[src/rtl/lc3b_pkg.sv]
// Shared LC-3b field slices, the BR opcode and the branch-unit state encoding.
// Field helpers keep the instruction-format knowledge in one place.
package lc3b_pkg;

    localparam logic [3:0] OP_BR = 4'b0000;

    localparam int unsigned OPC_MSB  = 15;
    localparam int unsigned OPC_LSB  = 12;
    localparam int unsigned NZP_MSB  = 11;
    localparam int unsigned NZP_LSB  = 9;
    localparam int unsigned OFF9_MSB = 8;
    localparam int unsigned OFF9_LSB = 0;

    localparam logic [1:0] ST_IDLE    = 2'd0;
    localparam logic [1:0] ST_WAIT_CC = 2'd1;
    localparam logic [1:0] ST_RESP    = 2'd2;

    typedef enum logic [1:0] {
        IDLE    = ST_IDLE,
        WAIT_CC = ST_WAIT_CC,
        RESP    = ST_RESP
    } br_state_t;

    function automatic logic [3:0] ir_opcode(input logic [15:0] ir);
        return ir[OPC_MSB:OPC_LSB];
    endfunction

    function automatic logic [2:0] ir_nzp(input logic [15:0] ir);
        return ir[NZP_MSB:NZP_LSB];
    endfunction

    function automatic logic [8:0] ir_off9(input logic [15:0] ir);
        return ir[OFF9_MSB:OFF9_LSB];
    endfunction

endpackage

[src/rtl/br_eval.sv]
// Combinational BR resolution: nzp match against the flags, and
// target = pc + (sext(PCoffset) << 1) modulo 2^ADDR_W.
module br_eval
    import lc3b_pkg::*;
#(
    parameter int unsigned ADDR_W = 16,
    parameter int unsigned OFF_W  = 9
) (
    input  logic [15:0]       ir_i,
    input  logic [ADDR_W-1:0] pc_i,
    input  logic              n_i,
    input  logic              z_i,
    input  logic              p_i,
    output logic              taken_o,
    output logic              illegal_o,
    output logic [ADDR_W-1:0] target_o
);

    logic [2:0]        nzp;
    logic [ADDR_W-1:0] off_sext;

    always_comb begin
        nzp       = ir_nzp(ir_i);
        off_sext  = {{(ADDR_W-OFF_W){ir_i[OFF_W-1]}}, ir_i[OFF_W-1:0]};
        target_o  = pc_i + (off_sext << 1);
        illegal_o = (ir_opcode(ir_i) != OP_BR);
        // A non-BR opcode never redirects fetch, whatever its bits 11:9 hold.
        taken_o   = !illegal_o && ((nzp[2] & n_i) | (nzp[1] & z_i) | (nzp[0] & p_i));
    end

endmodule

[src/rtl/br_cond_unit.sv]
// LC-3b branch resolution unit: accepts a BR, waits out CC writes, and
// returns a registered taken/target decision plus retirement statistics.
module br_cond_unit
    import lc3b_pkg::*;
#(
    parameter int unsigned ADDR_W = 16,
    parameter int unsigned OFF_W  = 9,
    parameter int unsigned CNT_W  = 16
) (
    input  logic              clk,
    input  logic              rst,
    input  logic              req_valid,
    output logic              req_ready,
    input  logic [15:0]       req_ir,
    input  logic [ADDR_W-1:0] req_pc,
    input  logic              cc_n,
    input  logic              cc_z,
    input  logic              cc_p,
    input  logic              cc_ld,
    output logic              rsp_valid,
    input  logic              rsp_ready,
    output logic              rsp_taken,
    output logic              rsp_illegal,
    output logic [ADDR_W-1:0] rsp_target,
    output logic [ADDR_W-1:0] rsp_next_pc,
    output logic [CNT_W-1:0]  br_cnt,
    output logic [CNT_W-1:0]  taken_cnt
);

    br_state_t         state_q, state_d;
    logic [15:0]       ir_q, ir_d;
    logic [ADDR_W-1:0] pc_q, pc_d;
    logic              taken_q, taken_d;
    logic              illegal_q, illegal_d;
    logic [ADDR_W-1:0] target_q, target_d;
    logic [ADDR_W-1:0] next_pc_q, next_pc_d;
    logic [CNT_W-1:0]  br_cnt_q, br_cnt_d;
    logic [CNT_W-1:0]  taken_cnt_q, taken_cnt_d;

    logic [15:0]       ev_ir;
    logic [ADDR_W-1:0] ev_pc;
    logic              ev_taken, ev_illegal;
    logic [ADDR_W-1:0] ev_target;
    logic              load_rsp;

    // In IDLE the request is evaluated straight off the bus; after a stall it comes from the capture.
    assign ev_ir = (state_q == IDLE) ? req_ir : ir_q;
    assign ev_pc = (state_q == IDLE) ? req_pc : pc_q;

    br_eval #(
        .ADDR_W (ADDR_W),
        .OFF_W  (OFF_W)
    ) u_eval (
        .ir_i      (ev_ir),
        .pc_i      (ev_pc),
        .n_i       (cc_n),
        .z_i       (cc_z),
        .p_i       (cc_p),
        .taken_o   (ev_taken),
        .illegal_o (ev_illegal),
        .target_o  (ev_target)
    );

    always_comb begin
        state_d     = state_q;
        ir_d        = ir_q;
        pc_d        = pc_q;
        br_cnt_d    = br_cnt_q;
        taken_cnt_d = taken_cnt_q;
        load_rsp    = 1'b0;
        unique case (state_q)
            IDLE: begin
                if (req_valid) begin
                    ir_d    = req_ir;
                    pc_d    = req_pc;
                    load_rsp = !cc_ld;
                    state_d  = cc_ld ? WAIT_CC : RESP;
                end
            end
            WAIT_CC: begin
                if (!cc_ld) begin
                    load_rsp = 1'b1;
                    state_d  = RESP;
                end
            end
            RESP: begin
                if (rsp_ready) begin
                    state_d = IDLE;
                    if (!illegal_q) begin
                        br_cnt_d    = br_cnt_q + 1'b1;
                        taken_cnt_d = taken_cnt_q + CNT_W'(taken_q);
                    end
                end
            end
            default: state_d = IDLE;
        endcase

        taken_d   = taken_q;
        illegal_d = illegal_q;
        target_d  = target_q;
        next_pc_d = next_pc_q;
        if (load_rsp) begin
            taken_d   = ev_taken;
            illegal_d = ev_illegal;
            target_d  = ev_target;
            next_pc_d = ev_taken ? ev_target : ev_pc;
        end
    end

    always_ff @(posedge clk) begin
        if (rst) begin
            state_q     <= IDLE;
            ir_q        <= '0;
            pc_q        <= '0;
            taken_q     <= 1'b0;
            illegal_q   <= 1'b0;
            target_q    <= '0;
            next_pc_q   <= '0;
            br_cnt_q    <= '0;
            taken_cnt_q <= '0;
        end else begin
            state_q     <= state_d;
            ir_q        <= ir_d;
            pc_q        <= pc_d;
            taken_q     <= taken_d;
            illegal_q   <= illegal_d;
            target_q    <= target_d;
            next_pc_q   <= next_pc_d;
            br_cnt_q    <= br_cnt_d;
            taken_cnt_q <= taken_cnt_d;
        end
    end

    assign req_ready   = (state_q == IDLE);
    assign rsp_valid   = (state_q == RESP);
    assign rsp_taken   = taken_q;
    assign rsp_illegal = illegal_q;
    assign rsp_target  = target_q;
    assign rsp_next_pc = next_pc_q;
    assign br_cnt      = br_cnt_q;
    assign taken_cnt   = taken_cnt_q;

endmodule
[config.mk]
export PLATFORM = asap7
export DESIGN_NAME = br_cond_unit
export DESIGN_NICKNAME = d
export VERILOG_FILES = /design/src/rtl/lc3b_pkg.sv /design/src/rtl/br_eval.sv /design/src/rtl/br_cond_unit.sv
export SDC_FILE = /design/constraint.sdc
export NUM_CORES = 1
export LEC_CHECK = 0
export ABC_AREA = 1
export BUFFER_PORTS_ARGS = -buffer_cell BUFx2_ASAP7_75t_R
export CORE_AREA = 3 3 16.8 17
export CORNER = TC
export DETAILED_ROUTE_END_ITERATION = 8
export DIE_AREA = 0 0 19.8 20
export PLACE_DENSITY = 0.72
export SLEW_MARGIN = 10
export SYNTH_ARGS = -nofsm -noshare
export SYNTH_HDL_FRONTEND = slang
export SYNTH_HIERARCHICAL = 1
export SYNTH_MINIMUM_KEEP_SIZE = 0
export SYNTH_SLANG_ARGS = --single-unit
export TNS_END_PERCENT = 50
[constraint.sdc]
# times in ps, capacitances in fF
create_clock -name clk -period 520 [get_ports clk]
set_clock_uncertainty 10 [all_clocks]
set_input_delay 26 -clock clk [delete_from_list [all_inputs] [get_ports clk]]
set_output_delay 26 -clock clk [all_outputs]
set_load 5 [all_outputs]
# [Word level (Yosys, flattened, before mapping)]
# Cells that the tools add are included.
[op_classes] n_addsub=3 muxes=11 n_eq_ne=5 reduce_logical=8 bitwise_logic=6
[ops] cell="$mux W16" n=3
[ops] cell="$add A16 B1 Y16" n=1
[ops] cell="$add A16 B1 Y16 const B" n=1
[ops] cell="$add A16 B16 Y16" n=1
[ops] cell="$mux W2" n=4
[ops] cell="$pmux W2 S3" n=1
[ops] cell="$reduce_and A3 Y1" n=2
[ops] cell="$ne A2 B2 Y1 const B" n=2
[ops] cell="$reduce_bool A4 Y1" n=1
[ops] cell="$and A1 B1 Y1" n=3
[ops] cell="$eq A2 B1 Y1 const B" n=1
[ops] cell="$eq A2 B2 Y1 const B" n=1
[ops] cell="$logic_not A1 Y1" n=2
[ops] cell="$logic_not A2 Y1" n=1
[ops] cell="$mux W1" n=2
[ops] cell="$ne A2 B1 Y1 const B" n=1
[ops] cell="$or A1 B1 Y1" n=2
[ops] cell="$pmux W1 S2" n=1
[ops] cell="$reduce_and A2 Y1" n=1
[ops] cell="$logic_and A1 B1 Y1" n=1
[ops] cell="$not A1 Y1" n=1
[totals] elab_cells=42 ff_bits=100 inputBits=40 output_inout_bits=68

# [Logic depth before layout (Yosys ltp)]
# Gate-level depths: netlist of the first run.
[logic_depth] word_depth=7 mapped_depth=17 mapped_depth_nobuf=15

# [By module]
# Netlist of the first run, hierarchy kept.
[by_module_without_submodules] mod="br_cond_unit" seq_area_each_um2=29.160 area_per_inst_um2=76.122 n_inst=1 cells_per_inst=625
[by_module_without_submodules] mod="br_eval" seq_area_each_um2=0.000 area_per_inst_um2=16.811 n_inst=1 cells_per_inst=147

# [Worst setup path after synthesis of the first run]
# OpenSTA, ideal clock, no wires.
[synth_timing] path_type="register to register" start="register state_q[0]" end="register target_q[13], in the netlist rsp_target[13]" setup_slack_ps=44.7 n_path_buf=5 required_ps=490.6 setup_time_ps=19.4 synth_period_minus_slack_ps=475.3 path_stages_with_launch=17 arrival_ps=445.9 path_cell_list="DFFHQNx1 > AND2x2 > BUFx4f > BUFx3 > BUFx3 > NOR2x1 > AO21x1 > BUFx12f > BUFx12f > XOR2x1 > NAND2x2 > NOR2x2 > NAND3x1 > NAND2x1 > XOR2x2 > OA21x2 > OA21x2"
[synth_between] elab_chain_len=3 elab_cells_between_ends=6 cone_classes="add/sub: 1; eq/ne: 1; mux: 3; reduce/logical: 1"
[synth_rtl] element="from (decl)" line="br_cond_unit.sv:30" rtl="br_state_t state_q, state_d;"
[synth_rtl] element="from (signal assigned)" line="br_cond_unit.sv:122" rtl="state_q <= state_d;"
[synth_rtl] element="$logic_not A2 Y1" line="br_cond_unit.sv:47" rtl="assign ev_ir = (state_q == IDLE) ? req_ir : ir_q;"
[synth_rtl] element="$mux W16" line="br_cond_unit.sv:47"
[synth_rtl] element="net ev_ir[8]" line="br_cond_unit.sv:40" rtl="logic [15:0] ev_ir;"
[synth_rtl] element="$add A16 B16 Y16" line="br_eval.sv:25" rtl="target_o = pc_i + (off_sext << 1);"
[synth_rtl] element="net ev_target[13]" line="br_cond_unit.sv:43" rtl="logic [ADDR_W-1:0] ev_target;"
[synth_rtl] element="to (signal assigned)" line="br_cond_unit.sv:127" rtl="target_q <= target_d;"
[synth_rtl] element="to (decl)" line="br_cond_unit.sv:35" rtl="logic [ADDR_W-1:0] target_q, target_d;"
# The timed path passes the listed nets, and every way through them passes these cells.
# A chain may end at the register's enable or synchronous reset.

# [Worst setup path after layout of the first run]
[layout_timing] start="register state_q[0]" end="register target_q[13], in the netlist rsp_target[13]"
[layout_between] elab_chain_len=3 elab_cells_between_ends=6 cone_classes="add/sub: 1; eq/ne: 1; mux: 3; reduce/logical: 1"
[layout_rtl] element="$logic_not A2 Y1" line="br_cond_unit.sv:48" rtl="assign ev_pc = (state_q == IDLE) ? req_pc : pc_q;"
[layout_rtl] element="$mux W16" line="br_cond_unit.sv:48"
[layout_rtl] element="net ev_pc[8]" line="br_cond_unit.sv:41" rtl="logic [ADDR_W-1:0] ev_pc;"
[layout_rtl] element="$add A16 B16 Y16" line="br_eval.sv:25"
[layout_rtl] element="net ev_target[13]" line="br_cond_unit.sv:43"
# The timed path passes the listed nets, and every way through them passes these cells.

==> summary.md, run 1 <==
| Metric | Value |
|---|---|
| Status | complete, no violations |
| Max VDD drop | roughly 1900 µV |
| Vias per cell | between 6 and 7 |
| Kind of critical path | reg -> reg |
| Pre-antenna DRT Iters | 2 |
| Synth cell count leaders | 111 x NAND2x1, 100 x DFFHQNx1, 98 x INVx1, 98 x NOR2x1, 57 x AO21x1 |
| Pin count of the biggest net entering global routing | 55 |
| Share of layout cells above drive strength 1 | 36.8% |
| # H-tree levels | 3 |
| Endpoints failing setup | 0 |
| Endpoints failing hold | 0 |
| First-pass GRT wire length | between 3 and 4 mm |
| Core ar. | 186 µm² |
| Max frequency | 2.21 GHz |
| Fin. max-slew vios | 0 |
| # DRC | 0 |
| Hpwl dp | 1.55 mm |
| Cts bufs inserted | 9 |
| Worst path buffer plus inverter count | 1 |
| Fill cells | 1,031 |
| I/O pin count | 108 |
| Worst-Margin Slew | about 240 ps |
| DRT M2 WL | 884 µm |
| Port bufs | ~110 |
| Die area | 396 µm² |
| Post_cts resized | 0 |
| Simple-gate area share of the yosys netlist | 28.0% |
| Startpoint Class | flip-flop |
| Critical Path AT | 498 ps |
| Class of the tightest hold or removal check | in -> reg |
| Postcts setup bufs | 0 |
| Seq/Total Area, Yosys | 31.4% |
| Mapped Cells | 772 |
| Leakage | 87.8 nW |
| Nets | 970 |
| Avg Cell Area, Syn | ~0.12 µm² |
| Synthesized area | 92.9 µm² |
| CP delay by family, top | simple AND/OR/NAND/NOR gates |
| Cells along the critical path | AND2x2 > BUFx6f > NOR2x1 > AO21x1 > XOR2x2 > NAND2x1 > NOR2x1 > NAND3x1 > NAND2x1 > XOR2x2 > OA21x2 > OA21x2 |
| #FFs+latches synth | 100 |
| Unique masters post-synth | 39 |
| Row cnt | 50 |
| Diodes inserted | 0 |
| Global route total overflow | 0 |
| Setup TNS | 0 ps |
| Max Buffers Root-to-Sink | 2 |
| Root Buffer | BUFx4 |
| Yosys warnings | 33 |
| Final Total Pwr | 0.000616 W |
| CTS clk-pin slew, worst paths | 30 ps |
| Adder-cell area share of the yosys netlist | less than 1% |
| Most common flop cell mapped by yosys | DFFHQNx1 |
| Total Routing Usage GR | under 10% |
| Max Cap Viol | 0 |
| M4 Wirelength | 233 µm |
| Die height | 20 µm |
| CTS sink cnt | 100 |
| Compound-Gate Fraction of Synth Area | between 20% and 30% |
| Die width | just under 20 µm |
| Post-Syn Nets | 813 |
| Critical Path End Type | flip-flop |
| Synth area leaders | DFFHQNx1 31%, NAND2x1 10%, NOR2x1 9.2% |
| Reg area | a little under 30 µm² |
| Xor/xnor share of the synthesized area | 6.10% |
| FFs w/ async S/R, synth | 0% |
| Antenna-violating nets left | 0 |
| CTS tree | done |
| Largest family of logic cells by synthesized area | simple AND/OR/NAND/NOR gates |
| CP max FO | 17 |
| RSZ-0062 raised after global routing | false |
| Top cell type's share of synthesized area | between 30% and 40% |
| Critical Path Max Stage Delay | approximately 73 ps |
| Vias in the first global route | 6,040 |
| Area Overhead vs Synth | 16.5% |
| Yosys top cell by area | DFFHQNx1 |
| Minimum clock period | 452 ps |
| Starting density of the core | 50.0% |
| Multi-input logic area | between 50 and 60 µm² |
| Relative slew slack | 26.3% |
| CP required | about 570 ps |
| Pwr dens | 5690 nW/µm² |
| RePlAce Congestion | roughly 0.56 |
| WL final | 2.01 mm |
| Final period util | a little under 90% |
| DR vias | 6,719 |
| WL M3 | 839 µm |
| Latest clock arrival within the worst-skew pair | 67 ps |
| Starting DRT DRC Count | 110 |
| CP max-delay cell | DFFHQNx1 |
| WL/cell | 1.95 µm |
| Most common cell in the netlist | NAND2x1 |
## worst reg2reg max path: cells and delay by family, from the launching register on
| family | cells | stage delay (ps) |
|---|---|---|
| simple gates | 6 | 163 |
| compound gates | 3 | 82 |
| xor+xnor | 2 | 77 |
| buf+inv | 1 | 36 |
| flops | 1 | 73 |
## flip-flops by register name, summed over array words and instances, names as in the netlist
register and flops:
rsp_illegal 1, rsp_target 16, taken_cnt 16, br_cnt 16, rsp_taken 1, state_q 2, rsp_next_pc 16, pc_q 16
ir_q 16
## repair_timing
item	in CTS	in global routing
hold buffers	70	0
endpoints found under the setup margin	0	0
hold endpoints to repair	37	0
## cell families (layout without fill, tap and decap cells)
| logic type | Yosys count | after routing |
|---|---|---|
| buffers and inverters | 140 | 302 |
| DFF | 100 | 100 |
| and+or+nand+nor | 275 | 275 |
| adders and majority gates | 2 | 2 |
| xor gates and xnor gates | 35 | 35 |
| AOI/OAI and AO/OA | 220 | 220 |
## power by group
part / switching (W) / internal [W] / leakage (nW)
sequential: 0.00000888 / 0.000245 / 22.4
clock: 0.0000803 / 0.0000687 / 2.70
combinational: 0.000122 / 0.0000913 / 62.8
total: 0.000211 / 0.000405 / 87.8
## layer usage
metal	track usage, %	part of all wire, %
M2	15.1	44
M3	10.2	42
M4	2.98	12
M5	1.49	2.8
M6	0	0
M7	0	0
## cells in the final DEF, fill, tap and decap left out, drive strengths merged, types with 8 or more instances in the layout
cell type  instances
AND2              17
AND3              14
AO21              57
AOI21             52
BUF              198
DFFHQN           100
INV              104
NAND2            117
NAND3             13
NOR2             105
OA21              39
OA211             32
OAI21             34
XNOR2              8
XOR2              27
## metrics by stage
step | util (%) | setup slack [ps] | area (µm²) | hold WS (ps) | instances
floorplan | - | 44.7 | 92.9 | 19.6 | 772
global placement | 54.4 | 77.1 | 101 | 42.6 | 948
CTS | 58.3 | 69.8 | 108 | 8.85 | 1034
finish | 58.3 | 68.3 | 108 | 11.4 | 1034
global route | 58.3 | 50.6 | 108 | 6.62 | 1034
detailed placement | 54.4 | 69.9 | 101 | 41.9 | 948
## worst paths after layout
path	start	to	slack [ps]	depth (start not counted)
max reg2reg	state_q[0]	rsp_target[13]	68	12
min reg2reg	taken_cnt[4]	taken_cnt[4]	53	1
min	rst	taken_cnt[6]	11	3
max	state_q[0]	rsp_target[13]	68	12
## cell type report
type,count,share of cell area (%)
sequential,100,26.9
multi-input combinational,532,51.6
tap,100,2.69
timing repair buffer,185,12.7
clock buffer,13,1.66
inverter,101,4.15
clock inverter,3,0.256
(Power assumes the default switching activity.)
==> inputs of run 2 (changes only) <==
--- a/config.mk
+++ b/config.mk
@@ -7,11 +7,13 @@
 export LEC_CHECK = 0
 export ABC_AREA = 1
 export BUFFER_PORTS_ARGS = -buffer_cell BUFx2_ASAP7_75t_R
-export CORE_AREA = 3 3 16.8 17
+export CELL_PAD_IN_SITES_DETAIL_PLACEMENT = 1
+export CELL_PAD_IN_SITES_GLOBAL_PLACEMENT = 1
+export CORE_AREA = 3 3 17.5 17.7
 export CORNER = TC
 export DETAILED_ROUTE_END_ITERATION = 8
-export DIE_AREA = 0 0 19.8 20
-export PLACE_DENSITY = 0.72
+export DIE_AREA = 0 0 20.5 20.7
+export PLACE_DENSITY_LB_ADDON = 0.1
 export SLEW_MARGIN = 10
 export SYNTH_ARGS = -nofsm -noshare
 export SYNTH_HDL_FRONTEND = slang
==> run 2 against run 1 <==
  * Sequential power about the same
  * Combinational power barely moved
  * Fmax shrank 7.3%
  * Sequential share of layout area down 0.23 points
==> summary.md, run 2 (synthesized netlist as in run 1, its figures left out) <==
| Metric | Value |
|---|---|
| Status | complete, no violations |
| Max Buffers Root-to-Sink | 2 (unchanged) |
| Class of the tightest hold or removal check | in -> reg |
| Pre-antenna DRT Iters | 4 (+2) |
| Commonest non-fill, non-tap cell in the layout | BUFx2 |
| Setup TNS | 0 ps (unchanged) |
| Commonest non-fill, non-tap cells in the layout | 177 x BUFx2, 111 x NAND2x1, 100 x DFFHQNx1, 98 x NOR2x1, 97 x INVx1 |
| RSZ-0062 raised after global routing | false |
| Routing usage on M3 | 13.7% (+3.5 points) |
| WL/cell | 2.14 µm (+10%) |
| Leakage | 88.7 nW (+1.1%) |
| Root Buffer | BUFx4 |
| # H-tree levels | 3 (unchanged) |
| Port bufs | 107 (unchanged) |
| Min Hold Slack | 4.77 ps (-6.59 ps) |
| CTS clk-pin slew, worst paths | 34 ps (+3 ps) |
| Nets | 970 (unchanged) |
| Hpwl dp | 1.70 mm (+9.9%) |
| Reg area | 29.2 µm² (unchanged) |
| Latest clock arrival within the worst-skew pair | 69 ps (+2 ps) |
| Share of layout cells above drive strength 1 | 36.8% (unchanged) |
| Kind of critical path | reg -> reg |
| Endpoints failing hold | 0 (unchanged) |
| Fin. max-slew vios | 0 (unchanged) |
| CP required | 565 ps (about the same) |
| Die height | 20.7 µm (+3.5%) |
| Row cnt | 53 (+6.0%) |
| Critical Path AT | 532 ps (+35 ps) |
| WL final | 2.23 mm (+11%) |
| RePlAce Congestion | 0.545 (-3.4%) |
| Max VDD drop | 2220 µV (+15%) |
| CTS tree | done |
| M2 GRT Util | 12.6% (-2.5 points) |
| Pin count of the biggest net entering global routing | 65 (+18%) |
| Global route total overflow | 0 (unchanged) |
| I/O pin count | 108 (unchanged) |
| Fill cells | 1,541 (+49%) |
| Worst-Margin Slew | 190 ps (-45.8 ps) |
| DR vias | 6,733 (+0.21%) |
| Minimum clock period | 487 ps (+35.3 ps) |
| Startpoint Class | flip-flop |
| Diodes inserted | 0 (unchanged) |
| CTS sink cnt | 100 (unchanged) |
| CP max FO | 39 (+22) |
| Cts bufs inserted | 9 (unchanged) |
| Antenna-violating nets left | 0 (unchanged) |
| Endpoints failing setup | 0 (unchanged) |
| Starting DRT DRC Count | 99 (-10%) |
| M4 Use GR | 2.30% (-0.68 points) |
| Post_cts resized | 0 (unchanged) |
| Vias in the first global route | 6,703 (+11%) |
| Critical Path End Type | flip-flop |
| Die width | 20.5 µm (+3.5%) |
| Vias per cell | 6.47 (-0.37%) |
| Area Overhead vs Synth | 17.5% |
| Relative slew slack | 40.6% (+14 points) |
| Max frequency | 2.05 GHz (-7.3%) |
| # DRC | 0 (unchanged) |
| Max Cap Viol | 0 (unchanged) |
| Total Routing Usage GR | 6.34% (+0.27 points) |
| Pwr dens | 5930 nW/µm² (+4.3%) |
| First-pass GRT wire length | 3.47 mm (+11%) |
| Core ar. | 207 µm² (+11%) |
| GRT busiest layer | M3 |
| Final period util | 93.7% (+6.8 points) |
| Starting density of the core | 44.9% (-5.1 points) |
| Multi-input logic area | 55.9 µm² (unchanged) |
| Die area | 424 µm² (+7.2%) |
==> run 2: cell types whose count changed in the layout (fill, tap and decap cells not counted) <==
cell	change
INVx3	-1
INVx5	-2
BUFx6f	-1
BUFx3	+2
BUFx10	-1
CKINVDCx5p33	+1
BUFx24	+2
==> run 2: final timing paths <==
kind | cells past startpoint | slack [ps] | from | to
setup / recovery | 12 | 33 | state_q[0] | rsp_target[13]
hold reg to reg | 1 | 54 | taken_cnt[4] | taken_cnt[4]
hold / removal | 2 | 5 | rst | taken_cnt[6]
setup reg to reg | 12 | 33 | state_q[0] | rsp_target[13]
==> run 2: per-layer routing <==
metal  vias up  wire length [µm]
M6           0                 0
M4          75               157
M1        2785                 -
M3         221              1130
M7           -                 0
M2        3650               850
M5           2                86
==> run 2: what timing repair did <==
action	CTS	global route
hold endpoints to repair	39	0
setup buffers	0	0
hold buffers	69	0
==> run 2: cell type report <==
| class | count | area share [%] |
|---|---|---|
| clock buffers | 15 | 2.32 |
| inverters | 101 | 4.11 |
| flip-flops and latches | 100 | 26.7 |
| multi-input cells | 532 | 51.2 |
| clock inverters | 1 | 0.294 |
| well taps | 106 | 2.83 |
| repair buffers | 185 | 12.6 |
==> run 2: per-stage QoR <==
step | total power (W) | area (µm²) | setup slack, ps | std cells | util, %
floorplan | 0.000441 | 92.9 | 44.7 | 772 | -
global placement | 0.000467 | 101 | 50.2 | 955 | 48.9
detailed placement | 0.000470 | 101 | 41.7 | 955 | 48.9
CTS | 0.000652 | 109 | 40.4 | 1040 | 52.7
global route | 0.000669 | 109 | 18.1 | 1040 | 52.7
finish | 0.000648 | 109 | 33.0 | 1040 | 52.7
==> run 2: worst max-delay path: stages, from the launching register on <==
cell and delay (ps):
DFFHQNx1 74, AND2x2 55, BUFx6f 48, NOR2x1 18, AO21x1 40, XOR2x2 40, NAND2x1 30, NOR2x1 23
NAND3x1 23, NAND2x1 13, XOR2x2 36, OA21x2 21, OA21x2 22
==> run 2: report_power, final <==
part           internal [W]  total [W]  switching (W)
registers          0.000245   0.000254     0.00000888
logic             0.0000912   0.000214       0.000123
clock network     0.0000988   0.000180      0.0000814
total              0.000435   0.000648       0.000213
